--- src/rtl/sevenseg_scan_mux_if.sv ---
// ---------------------------------------------------------------------------
// sevenseg_scan_mux_if
//
// Bundles the data-side inputs and the pin-side outputs of the multiplexed
// seven-segment driver so the driver and its source connect through a single
// port.
//
//   digits_in  [4*NUM_DIGITS] : BCD/hex digits; digit i at [4i+3:4i], digit 0 rightmost
//   dp_in      [NUM_DIGITS]   : decimal point per digit
//   load                      : one-cycle strobe that captures digits_in/dp_in
//   blank_lz                  : enables leading-zero blanking
//   brightness [BRIGHT_W]     : duty level (0 = 1/2^BRIGHT_W, all-ones = full)
//   sel        [NUM_DIGITS]   : one-hot digit drive, board polarity
//   seg        [7]            : {g,f,e,d,c,b,a}, board polarity
//   dp                        : decimal point, board polarity
//   digit_idx  [clog2(N)]     : slot currently being scanned
//   pending                   : a captured load is waiting for the frame boundary
//   frame_done                : high during the last cycle of each frame
//
// Modports: master = data source (drives the inputs),
//           slave  = the scan driver itself.
// ---------------------------------------------------------------------------
interface sevenseg_scan_mux_if #(
  parameter int NUM_DIGITS = 4,
  parameter int BRIGHT_W   = 4
);
  localparam int IDX_W = (NUM_DIGITS > 1) ? $clog2(NUM_DIGITS) : 1;

  logic [4*NUM_DIGITS-1:0] digits_in;
  logic [NUM_DIGITS-1:0]   dp_in;
  logic                    load;
  logic                    blank_lz;
  logic [BRIGHT_W-1:0]     brightness;
  logic [NUM_DIGITS-1:0]   sel;
  logic [6:0]              seg;
  logic                    dp;
  logic [IDX_W-1:0]        digit_idx;
  logic                    pending;
  logic                    frame_done;

  modport master (
    output digits_in, dp_in, load, blank_lz, brightness,
    input  sel, seg, dp, digit_idx, pending, frame_done
  );

  modport slave (
    input  digits_in, dp_in, load, blank_lz, brightness,
    output sel, seg, dp, digit_idx, pending, frame_done
  );
endinterface

--- src/rtl/sevenseg_scan_mux.sv ---
// ---------------------------------------------------------------------------
// sevenseg_scan_mux
//
// Time-multiplexed N-digit seven-segment driver. Each digit owns a slot of
// PHASE_LEN * 2^BRIGHT_W cycles; a frame is NUM_DIGITS slots. Within a slot
// the digit is driven only during phases 0..brightness, which gives the PWM
// dimming. New digit data is captured into a shadow register on load and
// copied to the display register only at the frame wrap, so a frame never
// shows a mix of old and new data.
//
// Ports:
//   clk    : system clock
//   reset  : synchronous, active-low reset (dominant over all inputs)
//   bus    : sevenseg_scan_mux_if.slave
//            inputs  digits_in, dp_in, load, blank_lz, brightness
//            outputs sel, seg, dp (registered, 1-cycle latency),
//                    digit_idx, pending, frame_done
// ---------------------------------------------------------------------------
module sevenseg_scan_mux #(
  parameter int NUM_DIGITS     = 4,
  parameter int PHASE_LEN      = 2500,
  parameter int BRIGHT_W       = 4,
  parameter int SEL_ACTIVE_LOW = 0,
  parameter int SEG_ACTIVE_LOW = 1
) (
  input logic               clk,
  input logic               reset,
  sevenseg_scan_mux_if.slave bus
);

  localparam int IDX_W = (NUM_DIGITS > 1) ? $clog2(NUM_DIGITS) : 1;
  localparam int CNT_W = (PHASE_LEN > 1) ? $clog2(PHASE_LEN) : 1;
  localparam int DIG_W = 4 * NUM_DIGITS;

  localparam logic [CNT_W-1:0] CNT_LAST = CNT_W'(PHASE_LEN - 1);
  localparam logic [IDX_W-1:0] IDX_LAST = IDX_W'(NUM_DIGITS - 1);

  localparam logic [NUM_DIGITS-1:0] SEL_INV = {NUM_DIGITS{SEL_ACTIVE_LOW != 0}};
  localparam logic [6:0]            SEG_INV = {7{SEG_ACTIVE_LOW != 0}};
  localparam logic                  DP_INV  = (SEG_ACTIVE_LOW != 0);

  // Hex digit to active-high {g,f,e,d,c,b,a}.
  function automatic logic [6:0] hex_to_seg(input logic [3:0] v);
    logic [6:0] s;
    case (v)
      4'h0: s = 7'b0111111;
      4'h1: s = 7'b0000110;
      4'h2: s = 7'b1011011;
      4'h3: s = 7'b1001111;
      4'h4: s = 7'b1100110;
      4'h5: s = 7'b1101101;
      4'h6: s = 7'b1111101;
      4'h7: s = 7'b0000111;
      4'h8: s = 7'b1111111;
      4'h9: s = 7'b1101111;
      4'hA: s = 7'b1110111;
      4'hB: s = 7'b1111100;
      4'hC: s = 7'b0111001;
      4'hD: s = 7'b1011110;
      4'hE: s = 7'b1111001;
      default: s = 7'b1110001;
    endcase
    return s;
  endfunction

  // Board polarity is applied at the very last step so all internal logic
  // stays active-high.
  function automatic logic [NUM_DIGITS-1:0] sel_to_pins(input logic [NUM_DIGITS-1:0] s);
    return s ^ SEL_INV;
  endfunction

  function automatic logic [6:0] seg_to_pins(input logic [6:0] s);
    return s ^ SEG_INV;
  endfunction

  function automatic logic dp_to_pins(input logic d);
    return d ^ DP_INV;
  endfunction

  // ---- stage p0: scan counters ----
  logic [CNT_W-1:0]    phase_cnt_p0;
  logic [BRIGHT_W-1:0] phase_p0;
  logic [IDX_W-1:0]    digit_idx_p0;
  logic                cnt_last;
  logic                phase_last;
  logic                frame_wrap;

  assign cnt_last   = (phase_cnt_p0 == CNT_LAST);
  assign phase_last = cnt_last && (phase_p0 == '1);
  assign frame_wrap = phase_last && (digit_idx_p0 == IDX_LAST);

  always_ff @(posedge clk) begin
    if (!reset) begin
      phase_cnt_p0 <= '0;
      phase_p0     <= '0;
      digit_idx_p0 <= '0;
    end else begin
      phase_cnt_p0 <= cnt_last ? '0 : phase_cnt_p0 + 1'b1;
      // phase is a full-width power-of-two counter, so it wraps by itself
      if (cnt_last) begin
        phase_p0 <= phase_p0 + 1'b1;
      end
      if (phase_last) begin
        digit_idx_p0 <= (digit_idx_p0 == IDX_LAST) ? '0 : digit_idx_p0 + 1'b1;
      end
    end
  end

  // ---- shadow (pending) and display registers ----
  logic [DIG_W-1:0]      pend_dig;
  logic [NUM_DIGITS-1:0] pend_dp;
  logic                  pending_q;
  logic [DIG_W-1:0]      disp_dig;
  logic [NUM_DIGITS-1:0] disp_dp;

  always_ff @(posedge clk) begin
    if (!reset) begin
      pend_dig  <= '0;
      pend_dp   <= '0;
      pending_q <= 1'b0;
      disp_dig  <= '0;
      disp_dp   <= '0;
    end else if (frame_wrap) begin
      // A load coinciding with the wrap bypasses the shadow register and
      // is shown in the frame that starts at this edge.
      if (bus.load) begin
        disp_dig <= bus.digits_in;
        disp_dp  <= bus.dp_in;
      end else if (pending_q) begin
        disp_dig <= pend_dig;
        disp_dp  <= pend_dp;
      end
      pending_q <= 1'b0;
    end else if (bus.load) begin
      pend_dig  <= bus.digits_in;
      pend_dp   <= bus.dp_in;
      pending_q <= 1'b1;
    end
  end

  // Select the digit for the current slot and decide whether it is a
  // leading zero. lz_run stays high while every digit from the top down to
  // the one being examined is zero.
  logic [3:0] cur_nib;
  logic       cur_dp;
  logic       cur_blank;
  logic       lz_run;

  always_comb begin
    cur_nib   = '0;
    cur_dp    = 1'b0;
    cur_blank = 1'b0;
    lz_run    = bus.blank_lz;
    for (int i = NUM_DIGITS - 1; i >= 0; i--) begin
      lz_run = lz_run && (disp_dig[4*i +: 4] == 4'h0);
      if (digit_idx_p0 == IDX_W'(i)) begin
        cur_nib   = disp_dig[4*i +: 4];
        cur_dp    = disp_dp[i];
        cur_blank = (i != 0) && lz_run;
      end
    end
  end

  logic                  drive_on;
  logic [NUM_DIGITS-1:0] sel_next;
  logic [6:0]            seg_next;
  logic                  dp_next;

  // brightness is used live; phase 0 is always lit, so even level 0 shows.
  assign drive_on = (phase_p0 <= bus.brightness);

  always_comb begin
    sel_next = '0;
    seg_next = '0;
    dp_next  = 1'b0;
    if (drive_on) begin
      sel_next = NUM_DIGITS'(1) << digit_idx_p0;
      seg_next = cur_blank ? 7'b0000000 : hex_to_seg(cur_nib);
      dp_next  = cur_dp;
    end
  end

  // ---- stage p1: registered pin drive ----
  logic [NUM_DIGITS-1:0] sel_p1;
  logic [6:0]            seg_p1;
  logic                  dp_p1;

  always_ff @(posedge clk) begin
    if (!reset) begin
      sel_p1 <= sel_to_pins('0);
      seg_p1 <= seg_to_pins('0);
      dp_p1  <= dp_to_pins(1'b0);
    end else begin
      sel_p1 <= sel_to_pins(sel_next);
      seg_p1 <= seg_to_pins(seg_next);
      dp_p1  <= dp_to_pins(dp_next);
    end
  end

  assign bus.sel        = sel_p1;
  assign bus.seg        = seg_p1;
  assign bus.dp         = dp_p1;
  assign bus.digit_idx  = digit_idx_p0;
  assign bus.pending    = pending_q;
  assign bus.frame_done = frame_wrap;

endmodule

--- src/flat_wrapper.sv ---
// flat-port wrapper written by rule: the top's interface ports become plain ports
module sevenseg_scan_mux_flat 
#(
  parameter int NUM_DIGITS     = 4,
  parameter int PHASE_LEN      = 2500,
  parameter int BRIGHT_W       = 4,
  parameter int SEL_ACTIVE_LOW = 0,
  parameter int SEG_ACTIVE_LOW = 1
)
  (clk, reset, bus_digits_in, bus_dp_in, bus_load, bus_blank_lz, bus_brightness, bus_sel, bus_seg, bus_dp, bus_digit_idx, bus_pending, bus_frame_done);
  sevenseg_scan_mux_if #(.NUM_DIGITS(NUM_DIGITS), .BRIGHT_W(BRIGHT_W)) bus_i ();
  input logic clk;
  input logic reset;
  input wire logic [$bits(bus_i.digits_in)-1:0] bus_digits_in;
  input wire logic [$bits(bus_i.dp_in)-1:0] bus_dp_in;
  input wire logic [$bits(bus_i.load)-1:0] bus_load;
  input wire logic [$bits(bus_i.blank_lz)-1:0] bus_blank_lz;
  input wire logic [$bits(bus_i.brightness)-1:0] bus_brightness;
  output wire logic [$bits(bus_i.sel)-1:0] bus_sel;
  output wire logic [$bits(bus_i.seg)-1:0] bus_seg;
  output wire logic [$bits(bus_i.dp)-1:0] bus_dp;
  output wire logic [$bits(bus_i.digit_idx)-1:0] bus_digit_idx;
  output wire logic [$bits(bus_i.pending)-1:0] bus_pending;
  output wire logic [$bits(bus_i.frame_done)-1:0] bus_frame_done;
  assign bus_i.digits_in = bus_digits_in;
  assign bus_i.dp_in = bus_dp_in;
  assign bus_i.load = bus_load;
  assign bus_i.blank_lz = bus_blank_lz;
  assign bus_i.brightness = bus_brightness;
  assign bus_sel = bus_i.sel;
  assign bus_seg = bus_i.seg;
  assign bus_dp = bus_i.dp;
  assign bus_digit_idx = bus_i.digit_idx;
  assign bus_pending = bus_i.pending;
  assign bus_frame_done = bus_i.frame_done;
  sevenseg_scan_mux #(.NUM_DIGITS(NUM_DIGITS), .PHASE_LEN(PHASE_LEN), .BRIGHT_W(BRIGHT_W), .SEL_ACTIVE_LOW(SEL_ACTIVE_LOW), .SEG_ACTIVE_LOW(SEG_ACTIVE_LOW)) u_core (.clk(clk), .reset(reset), .bus(bus_i));
endmodule
--- config.mk ---
export PLATFORM = asap7
export DESIGN_NAME = sevenseg_scan_mux_flat
export DESIGN_NICKNAME = d
export VERILOG_FILES = /design/src/rtl/sevenseg_scan_mux_if.sv /design/src/rtl/sevenseg_scan_mux.sv /design/src/flat_wrapper.sv
export SDC_FILE = /design/constraint.sdc
export NUM_CORES = 1
export LEC_CHECK = 0
export CAP_MARGIN = 20
export CORE_MARGIN = 1
export CORE_UTILIZATION = 29
export CORNER = TC
export CTS_BUF_LIST = BUFx2_ASAP7_75t_R
export CTS_CLUSTER_SIZE = 24
export DETAILED_ROUTE_END_ITERATION = 7
export DONT_BUFFER_PORTS = 1
export GPL_TIMING_DRIVEN = 0
export HOLD_SLACK_MARGIN = 3.0
export PLACE_DENSITY = 0.45
export SYNTH_ARGS = -nofsm -noshare
export SYNTH_HDL_FRONTEND = slang
export SYNTH_SLANG_ARGS = --single-unit
--- constraint.sdc ---
# times in ps, capacitances in fF
create_clock -name clk -period 340 [get_ports clk]
set_input_delay 0 -clock clk [delete_from_list [all_inputs] [get_ports clk]]
set_output_delay 0 -clock clk [all_outputs]
set_load 1 [all_outputs]
==> results of run 1 <==
-- worst min-delay path, delay by kind of cell --
family	cells	cell delay, ps
buf+inv	4	69
compound gates	1	30
-- kinds of logic after synthesis --
| family | count (synthesis) | synth area share |
|---|---|---|
| buf+inv | 74 | 0.0841 |
| flops | 71 | 0.395 |
| fa+ha+maj | 1 | 0.00251 |
| simple gates | 135 | 0.237 |
| xor+xnor | 5 | 0.0153 |
| compound gates | 121 | 0.266 |
-- per-layer routing --
layer	share of wire	vias up	global-route usage
M4	0.071	27	0.0171
M3	0.44	165	0.105
M6	0	0	0
M7	0	-	0
M2	0.46	2096	0.142
M1	-	1679	-
M5	0.026	0	0.0200
-- layout by cell type, fill, tap and decap left out, types with 4 or more instances in the layout --
master	Yosys	final
BUFx2	17	142
DFFHQNx1	71	71
OA211x2	52	52
INVx1	45	45
NAND2x1	38	38
AO21x1	26	26
AND2x2	24	24
OA21x2	22	22
AND3x1	20	20
NOR2x1	18	18
BUFx3	6	12
OR3x1	7	7
OAI21x1	7	7
AND4x1	7	7
OR5x1	6	6
INVx2	2	5
AO211x2	5	5
OR2x2	4	4
-- power by group --
part / switching, mW / internal [mW]
Sequential: 0.00506 / 0.253
Combinational: 0.0237 / 0.0322
Clock: 0.0895 / 0.0368
Total: 0.118 / 0.322
-- metrics by stage --
step	util	power (mW)	area, sq um	hold WS, ps
floorplan	-	0.301	52.4	19.4
global placement	0.312	0.305	55.2	19.6
detailed placement	0.312	0.305	55.2	19.7
CTS	0.361	0.442	64.0	-9.74
global route	0.368	0.454	65.2	4.78
finish	0.368	0.440	65.2	10.5
-- cell type report --
class,instances,share of cell area
timing repair buffer,120,0.136
multi-input combinational,262,0.418
buffer,27,0.0356
tap,98,0.0438
inverter,47,0.0320
sequential,71,0.318
clock buffer,11,0.0123
clock inverter,5,0.00492
-- state kept, by name (all words and copies together) (netlist names) --
signal and flops:
u_core.bus.digit_idx 2, u_core.pend_dp 4, u_core.phase_p0 4, u_core.disp_dp 4, u_core.bus.pending 1, u_core.disp_dig 16
u_core.bus.sel 4, u_core.pend_dig 16, u_core.phase_cnt_p0 12, u_core.bus.dp 1, u_core.bus.seg 7
-- worst max path at each step --
stage                            from            endpoint
4_1_cts        u_core.phase_cnt_p0[3]      bus_frame_done
3_5_place_dp   u_core.phase_cnt_p0[3]  u_core.pend_dig[3]
5_1_grt        u_core.phase_cnt_p0[2]      bus_frame_done
3_3_place_gp   u_core.phase_cnt_p0[6]  u_core.pend_dig[3]
6_report       u_core.phase_cnt_p0[7]      bus_frame_done
2_1_floorplan      u_core.phase_p0[2]  u_core.pend_dig[0]
-- what timing repair did --
action | CTS | global route
hold buffers | 105 | 9
setup endpoints to repair | 0 | 1
setup buffers | 0 | 6
endpoints found under the hold margin | 60 | 9
==> reports/results.ini, run 1 <==
[setup_path]
r2r_end = u_core.pend_dig[10]
reg2reg_depth = 7
r2r-start = u_core.phase_cnt_p0[7]
cp_num_cells = 5
critPathMaxStageDelay_ps = 64
worstPathRequired_ps = 340
arrival_ps = 323
path_cells = OR3x1, OR3x2, OR4x2, BUFx6f, INVx1
critPathBufInv = 2
cp_top_family = simple AND/OR/NAND/NOR gates
r2r_slack_ps = 19
cp-start-kind = flop
setup.worst_path.class = reg2out
cp_max_fo = 10
critPathSlowestCell = DFFHQNx1
endpoint_kind = output port

[cts]
clk_latency_ps = 66
cts.clk_slew.worst_paths_ps = 39
cts_buffers = 9
clock_sinks = 71
tritoncts = built
cts_resized = 0
clockBufferDepth = 2
htreeDepth = 3
cts_root_buffer = BUFx2

[finish]
drive_gt1_frac = 0.521
layout.nets = 566
multiInputGateArea_sq_um = 27.3
syn2layout_area_growth_pct = 24.5
diodes = 0
register_area_sq_um = 20.7
nFillCells = 887
fin_cells = 641

[timing]
clock.fmax_ghz = 3.10
fin_tns_setup_ps = 0
slew_viol_final = 0
finalSetupViolCount = 0
tightest_slew_ps = 59.0
finalClockSkew_ps = 6.38
period_share = 0.949
finalHoldViolCount = 0
finalWorstSetupSlack_ps = 17.5
min_period_ps = 323
max-slew-margin-rel = 0.816
rsz0062_at_grt = false

[drt]
drc = 0
m4_length_microns = 79
drtPass1Iterations = 4
drtIter0Drc = 97
vias_per_cell = 6.19
avgRoutedWirePerCell_microns = 1.74
m2_length_microns = 515
ant_nets = 0
dr_wl_m3_microns = 493
finalWirelength_mm = 1.12
vias = 3967

[synth]
synth_common_cells = DFFHQNx1, OA211x2, INVx1
postSynth.asyncResetShare = 0
synth_fp_nets = 435
synth_cells = 407
yosys.area.top_type = DFFHQNx1
synthFlopType = DFFHQNx1
synth_area_leaders = DFFHQNx1, OA211x2, NAND2x1
yosysUniqueCellTypes = 35
syn_area_per_cell_sq_um = 0.129
seq_area_frac_synth = 0.395
synth_top_area_share = 0.395
syn_area_sq_um = 52.4
yosys_warnings = 1
synth_seq_cells = 71
yosys.cell_count.top_type = DFFHQNx1

[global_routing]
grtUsageTotal = 0.0580
grt_max_degree = 12
first_global_vias = 3726
overflow = 0
grt_pass1_wl_mm = 1.79

[placement]
place_ws_ps = 31.2
portBuffers = 0
placedCellCount = 505
dp_hpwl_microns = 773
finalWeightedCongestion = 0.518

[min_path]
hold_depth = 5
hp-class = in2reg
min-delay-start = bus_digits_in[10]
worstHoldEndpoint = u_core.pend_dig[10]

[floorplan]
die-height_microns = 15.4
pin_count = 44
coreArea_sq_um = 177
num_rows = 49
initial_core_util = 0.296
die_w_microns = 15.4
die-area_sq_um = 238

[power]
power_leakage_nw = 62.9
power_density_nw_per_um2 = 6750
ir_drop_uv = 1460

[outcome]
status = finished clean

[job]
max-cap-violations = 0

Note: power is estimated with default switching activity, not from simulation.
==> run 2, diff against run 1 <==
==> constraint.sdc (replaced) <==
# times in ps, capacitances in fF
create_clock -name clk -period 365 [get_ports clk]
set_input_delay 0 -clock clk [delete_from_list [all_inputs] [get_ports clk]]
set_output_delay 0 -clock clk [all_outputs]
set_load 1 [all_outputs]
==> run 2 against run 1 <==
Critical endpoint is now u_core.pend_dig[3]. Total power down 7.0%. Final cell count down 1.1%. Setup slack better by 16 ps. Routed wire length down 0.45%. Worst hold slack about the same. Critical path depth up 2. Combinational power down 5.7%. Sequential power down 7%. Via count down 1.4%. Sequential share of layout area up 0.29 points. Sequential cell count unchanged. First-iteration DRC count down 1.0%. Largest cell class unchanged.
==> reports/results.ini, run 2 (synthesis results as in run 1) <==
[outcome]
status = finished clean  ; unchanged

[timing]
max-slew-margin-rel = 0.817  ; was 0.816
finalWorstSetupSlack_ps = 33.7  ; was 17.5 ps
period_share = 0.908
min_period_ps = 331
finalClockSkew_ps = 6.51  ; was 6.38 ps
finalHoldViolCount = 0  ; unchanged
rsz0062_at_grt = false  ; unchanged
finalSetupViolCount = 0  ; unchanged
fin_tns_setup_ps = 0  ; unchanged
slew_viol_final = 0  ; unchanged
clock.fmax_ghz = 3.02
tightest_slew_ps = 58.7  ; was 59.0 ps

[global_routing]
grtUsageTotal = 0.0578  ; was 0.0580
first_global_vias = 3723  ; was 3,726
overflow = 0  ; unchanged
grt_max_degree = 12  ; unchanged
grt_pass1_wl_mm = 1.78  ; was 1.79 mm

[placement]
place_ws_ps = 56.2  ; was 31.2 ps
portBuffers = 0  ; unchanged
finalWeightedCongestion = 0.518  ; unchanged
placedCellCount = 505  ; unchanged
dp_hpwl_microns = 773  ; unchanged

[min_path]
min-delay-start = bus_digits_in[1]  ; was bus_digits_in[10]
hold_depth = 5  ; unchanged
worstHoldEndpoint = u_core.pend_dig[1]  ; was u_core.pend_dig[10]
hp-class = in2reg  ; unchanged

[setup_path]
critPathBufInv = 2  ; unchanged
crit_path_frequent_cell = NAND2x1
critPathMaxStageDelay_ps = 75  ; was 64 ps
path_cells = NAND2x1, OR5x1, OR4x2, NAND2x1, BUFx3, OA211x2, BUFx2  ; was OR3x1, OR3x2, OR4x2, BUFx6f, INVx1
arrival_ps = 384  ; was 323 ps
r2r_slack_ps = 34  ; was 19 ps
cp_max_fo = 10  ; unchanged
worstPathRequired_ps = 417  ; was 340 ps
endpoint_kind = flop  ; was output port
r2r_end = u_core.pend_dig[3]  ; was u_core.pend_dig[10]
cp_top_family = simple AND/OR/NAND/NOR gates  ; unchanged
critPathSlowestCell = DFFHQNx1  ; unchanged
critPathLaunch = u_core.phase_cnt_p0[3]  ; was u_core.phase_cnt_p0[7]
cp-start-kind = flop  ; unchanged
reg2reg_depth = 7  ; unchanged
r2r-start = u_core.phase_cnt_p0[3]  ; was u_core.phase_cnt_p0[7]
setup.worst_path.class = reg2reg  ; was reg2out

[finish]
diodes = 0  ; unchanged
layout.nets = 559  ; was 566
mostFrequentLayoutCell = BUFx2  ; unchanged
fin_cells = 634  ; was 641
final_cell_mix = BUFx2, DFFHQNx1, OA211x2  ; unchanged
largestRegisters = u_core.disp_dig x16, u_core.pend_dig x16, u_core.phase_cnt_p0 x12  ; unchanged
syn2layout_area_growth_pct = 23.3  ; was 24.5%
drive_gt1_frac = 0.515  ; was 0.521

[job]
max-cap-violations = 0  ; unchanged

[power]
switching_share = 0.267  ; was 0.269
power_mw = 0.409  ; was 0.440 mW
p_int_mw = 0.300  ; was 0.322 mW
ir_drop_uv = 1360  ; was 1460 uV
p_comb_frac = 0.129  ; was 0.127
switching_power_mw = 0.109  ; was 0.118 mW
power_density_nw_per_um2 = 6340  ; was 6750 nW/um^2
pwr-share-clk = 0.285  ; was 0.287
power_leakage_nw = 62.0  ; was 62.9 nW
power_frac_seq = 0.587  ; was 0.586

[drt]
vias = 3911  ; was 3,967
ant_nets = 0  ; unchanged
drtPass1Iterations = 3  ; was 4
vias_per_cell = 6.17  ; was 6.19
finalWirelength_mm = 1.11  ; was 1.12 mm
avgRoutedWirePerCell_microns = 1.76  ; was 1.74 microns
drtIter0Drc = 96  ; was 97
drc = 0  ; unchanged

[floorplan]
die_w_microns = 15.4  ; unchanged
coreArea_sq_um = 177  ; unchanged
initial_core_util = 0.296  ; unchanged
die-height_microns = 15.4  ; unchanged
die-area_sq_um = 238  ; unchanged
pin_count = 44  ; unchanged
num_rows = 49  ; unchanged

[cts]
clockBufferDepth = 2  ; unchanged
clk_latency_ps = 66  ; about the same
clock_sinks = 71  ; unchanged
htreeDepth = 3  ; unchanged
cts.clk_slew.worst_paths_ps = 38  ; was 39 ps
tritoncts = built  ; unchanged
cts_root_buffer = BUFx2  ; unchanged
cts_setup_buffers = 0  ; unchanged
cts_buffers = 9  ; unchanged

run 2: changes by cell type in the layout (fill, tap and decap cells not counted):
cell   delta
BUFx2     -1
BUFx3     -6
run 2: power by group through the flow:
stage          clock [mW]  sequential, mW  combinational, mW
2_1_floorplan           0           0.250             0.0306
3_5_place_dp            0           0.250             0.0340
3_3_place_gp            0           0.250             0.0339
5_1_grt             0.127           0.241             0.0558
6_report            0.116           0.240             0.0528
4_1_cts             0.121           0.240             0.0515
run 2: what timing repair did:
| item | 4_1_cts | 5_1_grt |
|---|---|---|
| endpoints found under the hold margin | 60 | 19 |
| gates resized for setup | 0 | 0 |
| hold buffers | 107 | 6 |
run 2: worst max-delay path by stage:
| stage | endpoint | slack (ps) | cells after the start |
|---|---|---|---|
| 2_1_floorplan | u_core.pend_dig[0] | 79 | 6 |
| 3_3_place_gp | u_core.pend_dig[3] | 57 | 6 |
| 3_5_place_dp | u_core.pend_dig[3] | 56 | 6 |
| 4_1_cts | bus_frame_done | 32 | 5 |
| 5_1_grt | bus_frame_done | 20 | 5 |
| 6_report | u_core.pend_dig[3] | 34 | 7 |
run 2: metal layers:
layer | vias to the layer above | wire length [microns] | GRT usage
M1 | 1665 | - | -
M2 | 2068 | 515 | 0.141
M3 | 146 | 491 | 0.103
M4 | 32 | 76 | 0.0191
M5 | 0 | 30 | 0.0210
M6 | 0 | 0 | 0
M7 | - | 0 | 0
run 2: final cells by class:
class / instances / area, sq um
Buffer: 27 / 2.32
Clock buffer: 11 / 0.802
Clock inverter: 5 / 0.321
Fill cell: 899 / 113
Inverter: 47 / 2.08
Multi-Input combinational cell: 262 / 27.3
Sequential cell: 71 / 20.7
Tap cell: 98 / 2.86
Timing Repair Buffer: 113 / 8.24
run 2: tightest hold or removal path: stages:
cell and delay (ps):
BUFx2 15, BUFx2 17, BUFx2 18, OA211x2 30
BUFx2 18
run 2: metrics by stage:
step / cell area (sq um) / hold slack (ps) / util
after detailed placement: 55.2 / 19.7 / 0.312
after global placement: 55.2 / 19.6 / 0.312
after global routing: 64.6 / 3.93 / 0.365
final: 64.6 / 10.5 / 0.365
after CTS: 64.2 / -11.8 / 0.362
after floorplan: 52.4 / 19.4 / -
==> run 3, diff against run 2 <==
--- a/config.mk
+++ b/config.mk
@@ -16,6 +16,7 @@
 export GPL_TIMING_DRIVEN = 0
 export HOLD_SLACK_MARGIN = 3.0
 export PLACE_DENSITY = 0.45
+export SLEW_MARGIN = 0
 export SYNTH_ARGS = -nofsm -noshare
 export SYNTH_HDL_FRONTEND = slang
 export SYNTH_SLANG_ARGS = --single-unit
==> constraint.sdc (replaced) <==
# times in ps, capacitances in fF
create_clock -name clk -period 365 [get_ports clk]
set_input_delay 18.25 -clock clk [delete_from_list [all_inputs] [get_ports clk]]
set_output_delay 18.25 -clock clk [all_outputs]
set_load 1 [all_outputs]
==> run 3 against run 2 <==
Critical path depth decreased by 2. Sequential power about the same. Die area unchanged. Worst hold slack got worse by 0.17 ps. Total power decreased by 1.1%. Final cell count decreased by 7.4%. Combinational power decreased by 9.7%. Count of clock-buffer cells in the layout unchanged. Critical path type is now reg2out. Largest cell class unchanged. Highest routed layer unchanged.
==> reports/results.ini, run 3 (synthesis results as in run 1) <==
[global_routing]
overflow = 0  ; unchanged
grt_pass1_wl_mm = 1.72  ; was 1.78 mm
first_global_vias = 3486  ; was 3,723
grt_max_degree = 12  ; unchanged
grtUsageTotal = 0.0563  ; was 0.0578

[placement]
finalWeightedCongestion = 0.518  ; unchanged
dp_hpwl_microns = 773  ; unchanged
place_ws_ps = 56.2  ; unchanged
portBuffers = 0  ; unchanged

[floorplan]
die-height_microns = 15.4  ; unchanged
die-area_sq_um = 238  ; unchanged
coreArea_sq_um = 177  ; unchanged
num_rows = 49  ; unchanged
die_w_microns = 15.4  ; unchanged
initial_core_util = 0.296  ; unchanged
pin_count = 44  ; unchanged

[setup_path]
critPathSlowestCell = DFFHQNx1  ; unchanged
setup.worst_path.class = reg2out  ; was reg2reg
cp-start-kind = flop  ; unchanged
endpoint_kind = output port  ; was flop
critPathMaxStageDelay_ps = 78  ; was 75 ps
cp_max_fo = 10  ; unchanged
r2r_slack_ps = 36  ; was 34 ps
critPathBufInv = 2  ; unchanged
arrival_ps = 328  ; was 384 ps
cp_top_family = simple AND/OR/NAND/NOR gates  ; unchanged
path_cells = OR2x2, OR4x1, OR4x2, BUFx6f, INVx1  ; was NAND2x1, OR5x1, OR4x2, NAND2x1, BUFx3, OA211x2, BUFx2
worstPathRequired_ps = 347  ; was 417 ps

[power]
power_density_nw_per_um2 = 6620  ; was 6340 nW/um^2
power_mw = 0.405  ; was 0.409 mW
ir_drop_uv = 1430  ; was 1360 uV
p_comb_frac = 0.118  ; was 0.129
pwr-share-clk = 0.289  ; was 0.285
power_leakage_nw = 57.4  ; was 62.0 nW
p_int_mw = 0.297  ; was 0.300 mW
switching_power_mw = 0.108  ; was 0.109 mW
power_frac_seq = 0.593  ; was 0.587
switching_share = 0.267  ; about the same

[finish]
diodes = 0  ; unchanged
multiInputGateArea_sq_um = 27.3  ; unchanged
largestRegisters = u_core.disp_dig x16, u_core.pend_dig x16, u_core.phase_cnt_p0 x12  ; unchanged
register_area_sq_um = 20.7  ; unchanged
final_util = 0.345  ; was 0.365
drive_gt1_frac = 0.468  ; was 0.515
syn2layout_area_growth_pct = 16.8  ; was 23.3%
final_cell_mix = BUFx2, DFFHQNx1, OA211x2  ; unchanged
nFillCells = 869  ; was 899
layout.nets = 512  ; was 559
mostFrequentLayoutCell = BUFx2  ; unchanged

[timing]
fin_tns_setup_ps = 0  ; unchanged
max-slew-margin-rel = 0.815  ; was 0.817
finalWorstSetupSlack_ps = 18.8  ; was 33.7 ps
finalSetupViolCount = 0  ; unchanged
tightest_slew_ps = 59.1  ; was 58.7 ps
clock.fmax_ghz = 2.89  ; was 3.02 GHz
finalClockSkew_ps = 6.30  ; was 6.51 ps
rsz0062_at_grt = false  ; unchanged
period_share = 0.948  ; was 0.908
min_period_ps = 346  ; was 331 ps
finalHoldViolCount = 0  ; unchanged
slew_viol_final = 0  ; unchanged

[cts]
cts_setup_buffers = 0  ; unchanged
cts_resized = 0  ; unchanged
hold_buffers = 66  ; was 107
htreeDepth = 3  ; unchanged
clock_sinks = 71  ; unchanged
clk_latency_ps = 68  ; was 66 ps
tritoncts = built  ; unchanged
cts_root_buffer = BUFx2  ; unchanged
cts.clk_slew.worst_paths_ps = 36  ; was 38 ps
clockBufferDepth = 2  ; unchanged
cts_buffers = 9  ; unchanged

[drt]
drc = 0  ; unchanged
finalWirelength_mm = 1.08  ; was 1.11 mm
avgRoutedWirePerCell_microns = 1.85  ; was 1.76 microns
drtPass1Iterations = 3  ; unchanged
vias_per_cell = 6.37  ; was 6.17
vias = 3737  ; was 3,911
ant_nets = 0  ; unchanged
drtIter0Drc = 116  ; was 96

[job]
max-cap-violations = 0  ; unchanged

[outcome]
status = finished clean  ; unchanged

[min_path]
hp-class = in2reg  ; unchanged

==> run 3: cell types whose count changed in the layout (fill, tap and decap cells not counted) <==
cell   previous run  this run
BUFx2           141        94
==> run 3: path summary, 6_finish.rpt <==
path,from,to,depth (start not counted)
max reg2reg,u_core.phase_p0[2],u_core.pend_dig[6],7
max,u_core.phase_p0[2],bus_frame_done,5
min reg2reg,u_core.phase_cnt_p0[8],u_core.phase_cnt_p0[8],2
min,bus_load,u_core.bus.pending,3
==> run 3: stage by stage <==
| stage | hold WS (ps) | instance area (sq um) | cells |
|---|---|---|---|
| after global routing | 4.30 | 61.2 | 587 |
| after floorplan | 37.7 | 52.4 | 407 |
| final | 10.3 | 61.2 | 587 |
| after CTS | 5.29 | 61.2 | 587 |
| after global placement | 37.9 | 55.2 | 505 |
| after detailed placement | 37.9 | 55.2 | 505 |
==> run 3: final cells by class <==
type	instances	share of cell area
well taps	98	0.0467
plain buffers	27	0.0379
clock buffers	11	0.0131
inverters	47	0.0341
clock inverters	5	0.00524
repair buffers	66	0.0787
multi-input cells	262	0.446
flip-flops and latches	71	0.338
==> run 3: power by group through the flow <==
stage / Combinational [mW] / Sequential, mW / Clock [mW]
floorplan: 0.0306 / 0.250 / 0
global placement: 0.0339 / 0.250 / 0
detailed placement: 0.0340 / 0.250 / 0
CTS: 0.0478 / 0.240 / 0.121
global route: 0.0505 / 0.241 / 0.127
finish: 0.0477 / 0.240 / 0.117
==> run 3: per-layer routing <==
metal | share of wire | wire length, microns | vias up | track usage
M7 | 0 | 0 | - | 0
M6 | 0 | 0 | 0 | 0
M5 | 0.029 | 31 | 0 | 0.0203
M4 | 0.070 | 76 | 35 | 0.0197
M3 | 0.43 | 468 | 140 | 0.0985
M2 | 0.47 | 507 | 1991 | 0.138
M1 | - | - | 1571 | -
==> run 3: tightest hold or removal path: cells and delay by family <==
kind | cells | cell delay (ps)
buffers and inverters | 2 | 40
AO/OA/AOI/OAI | 1 | 33
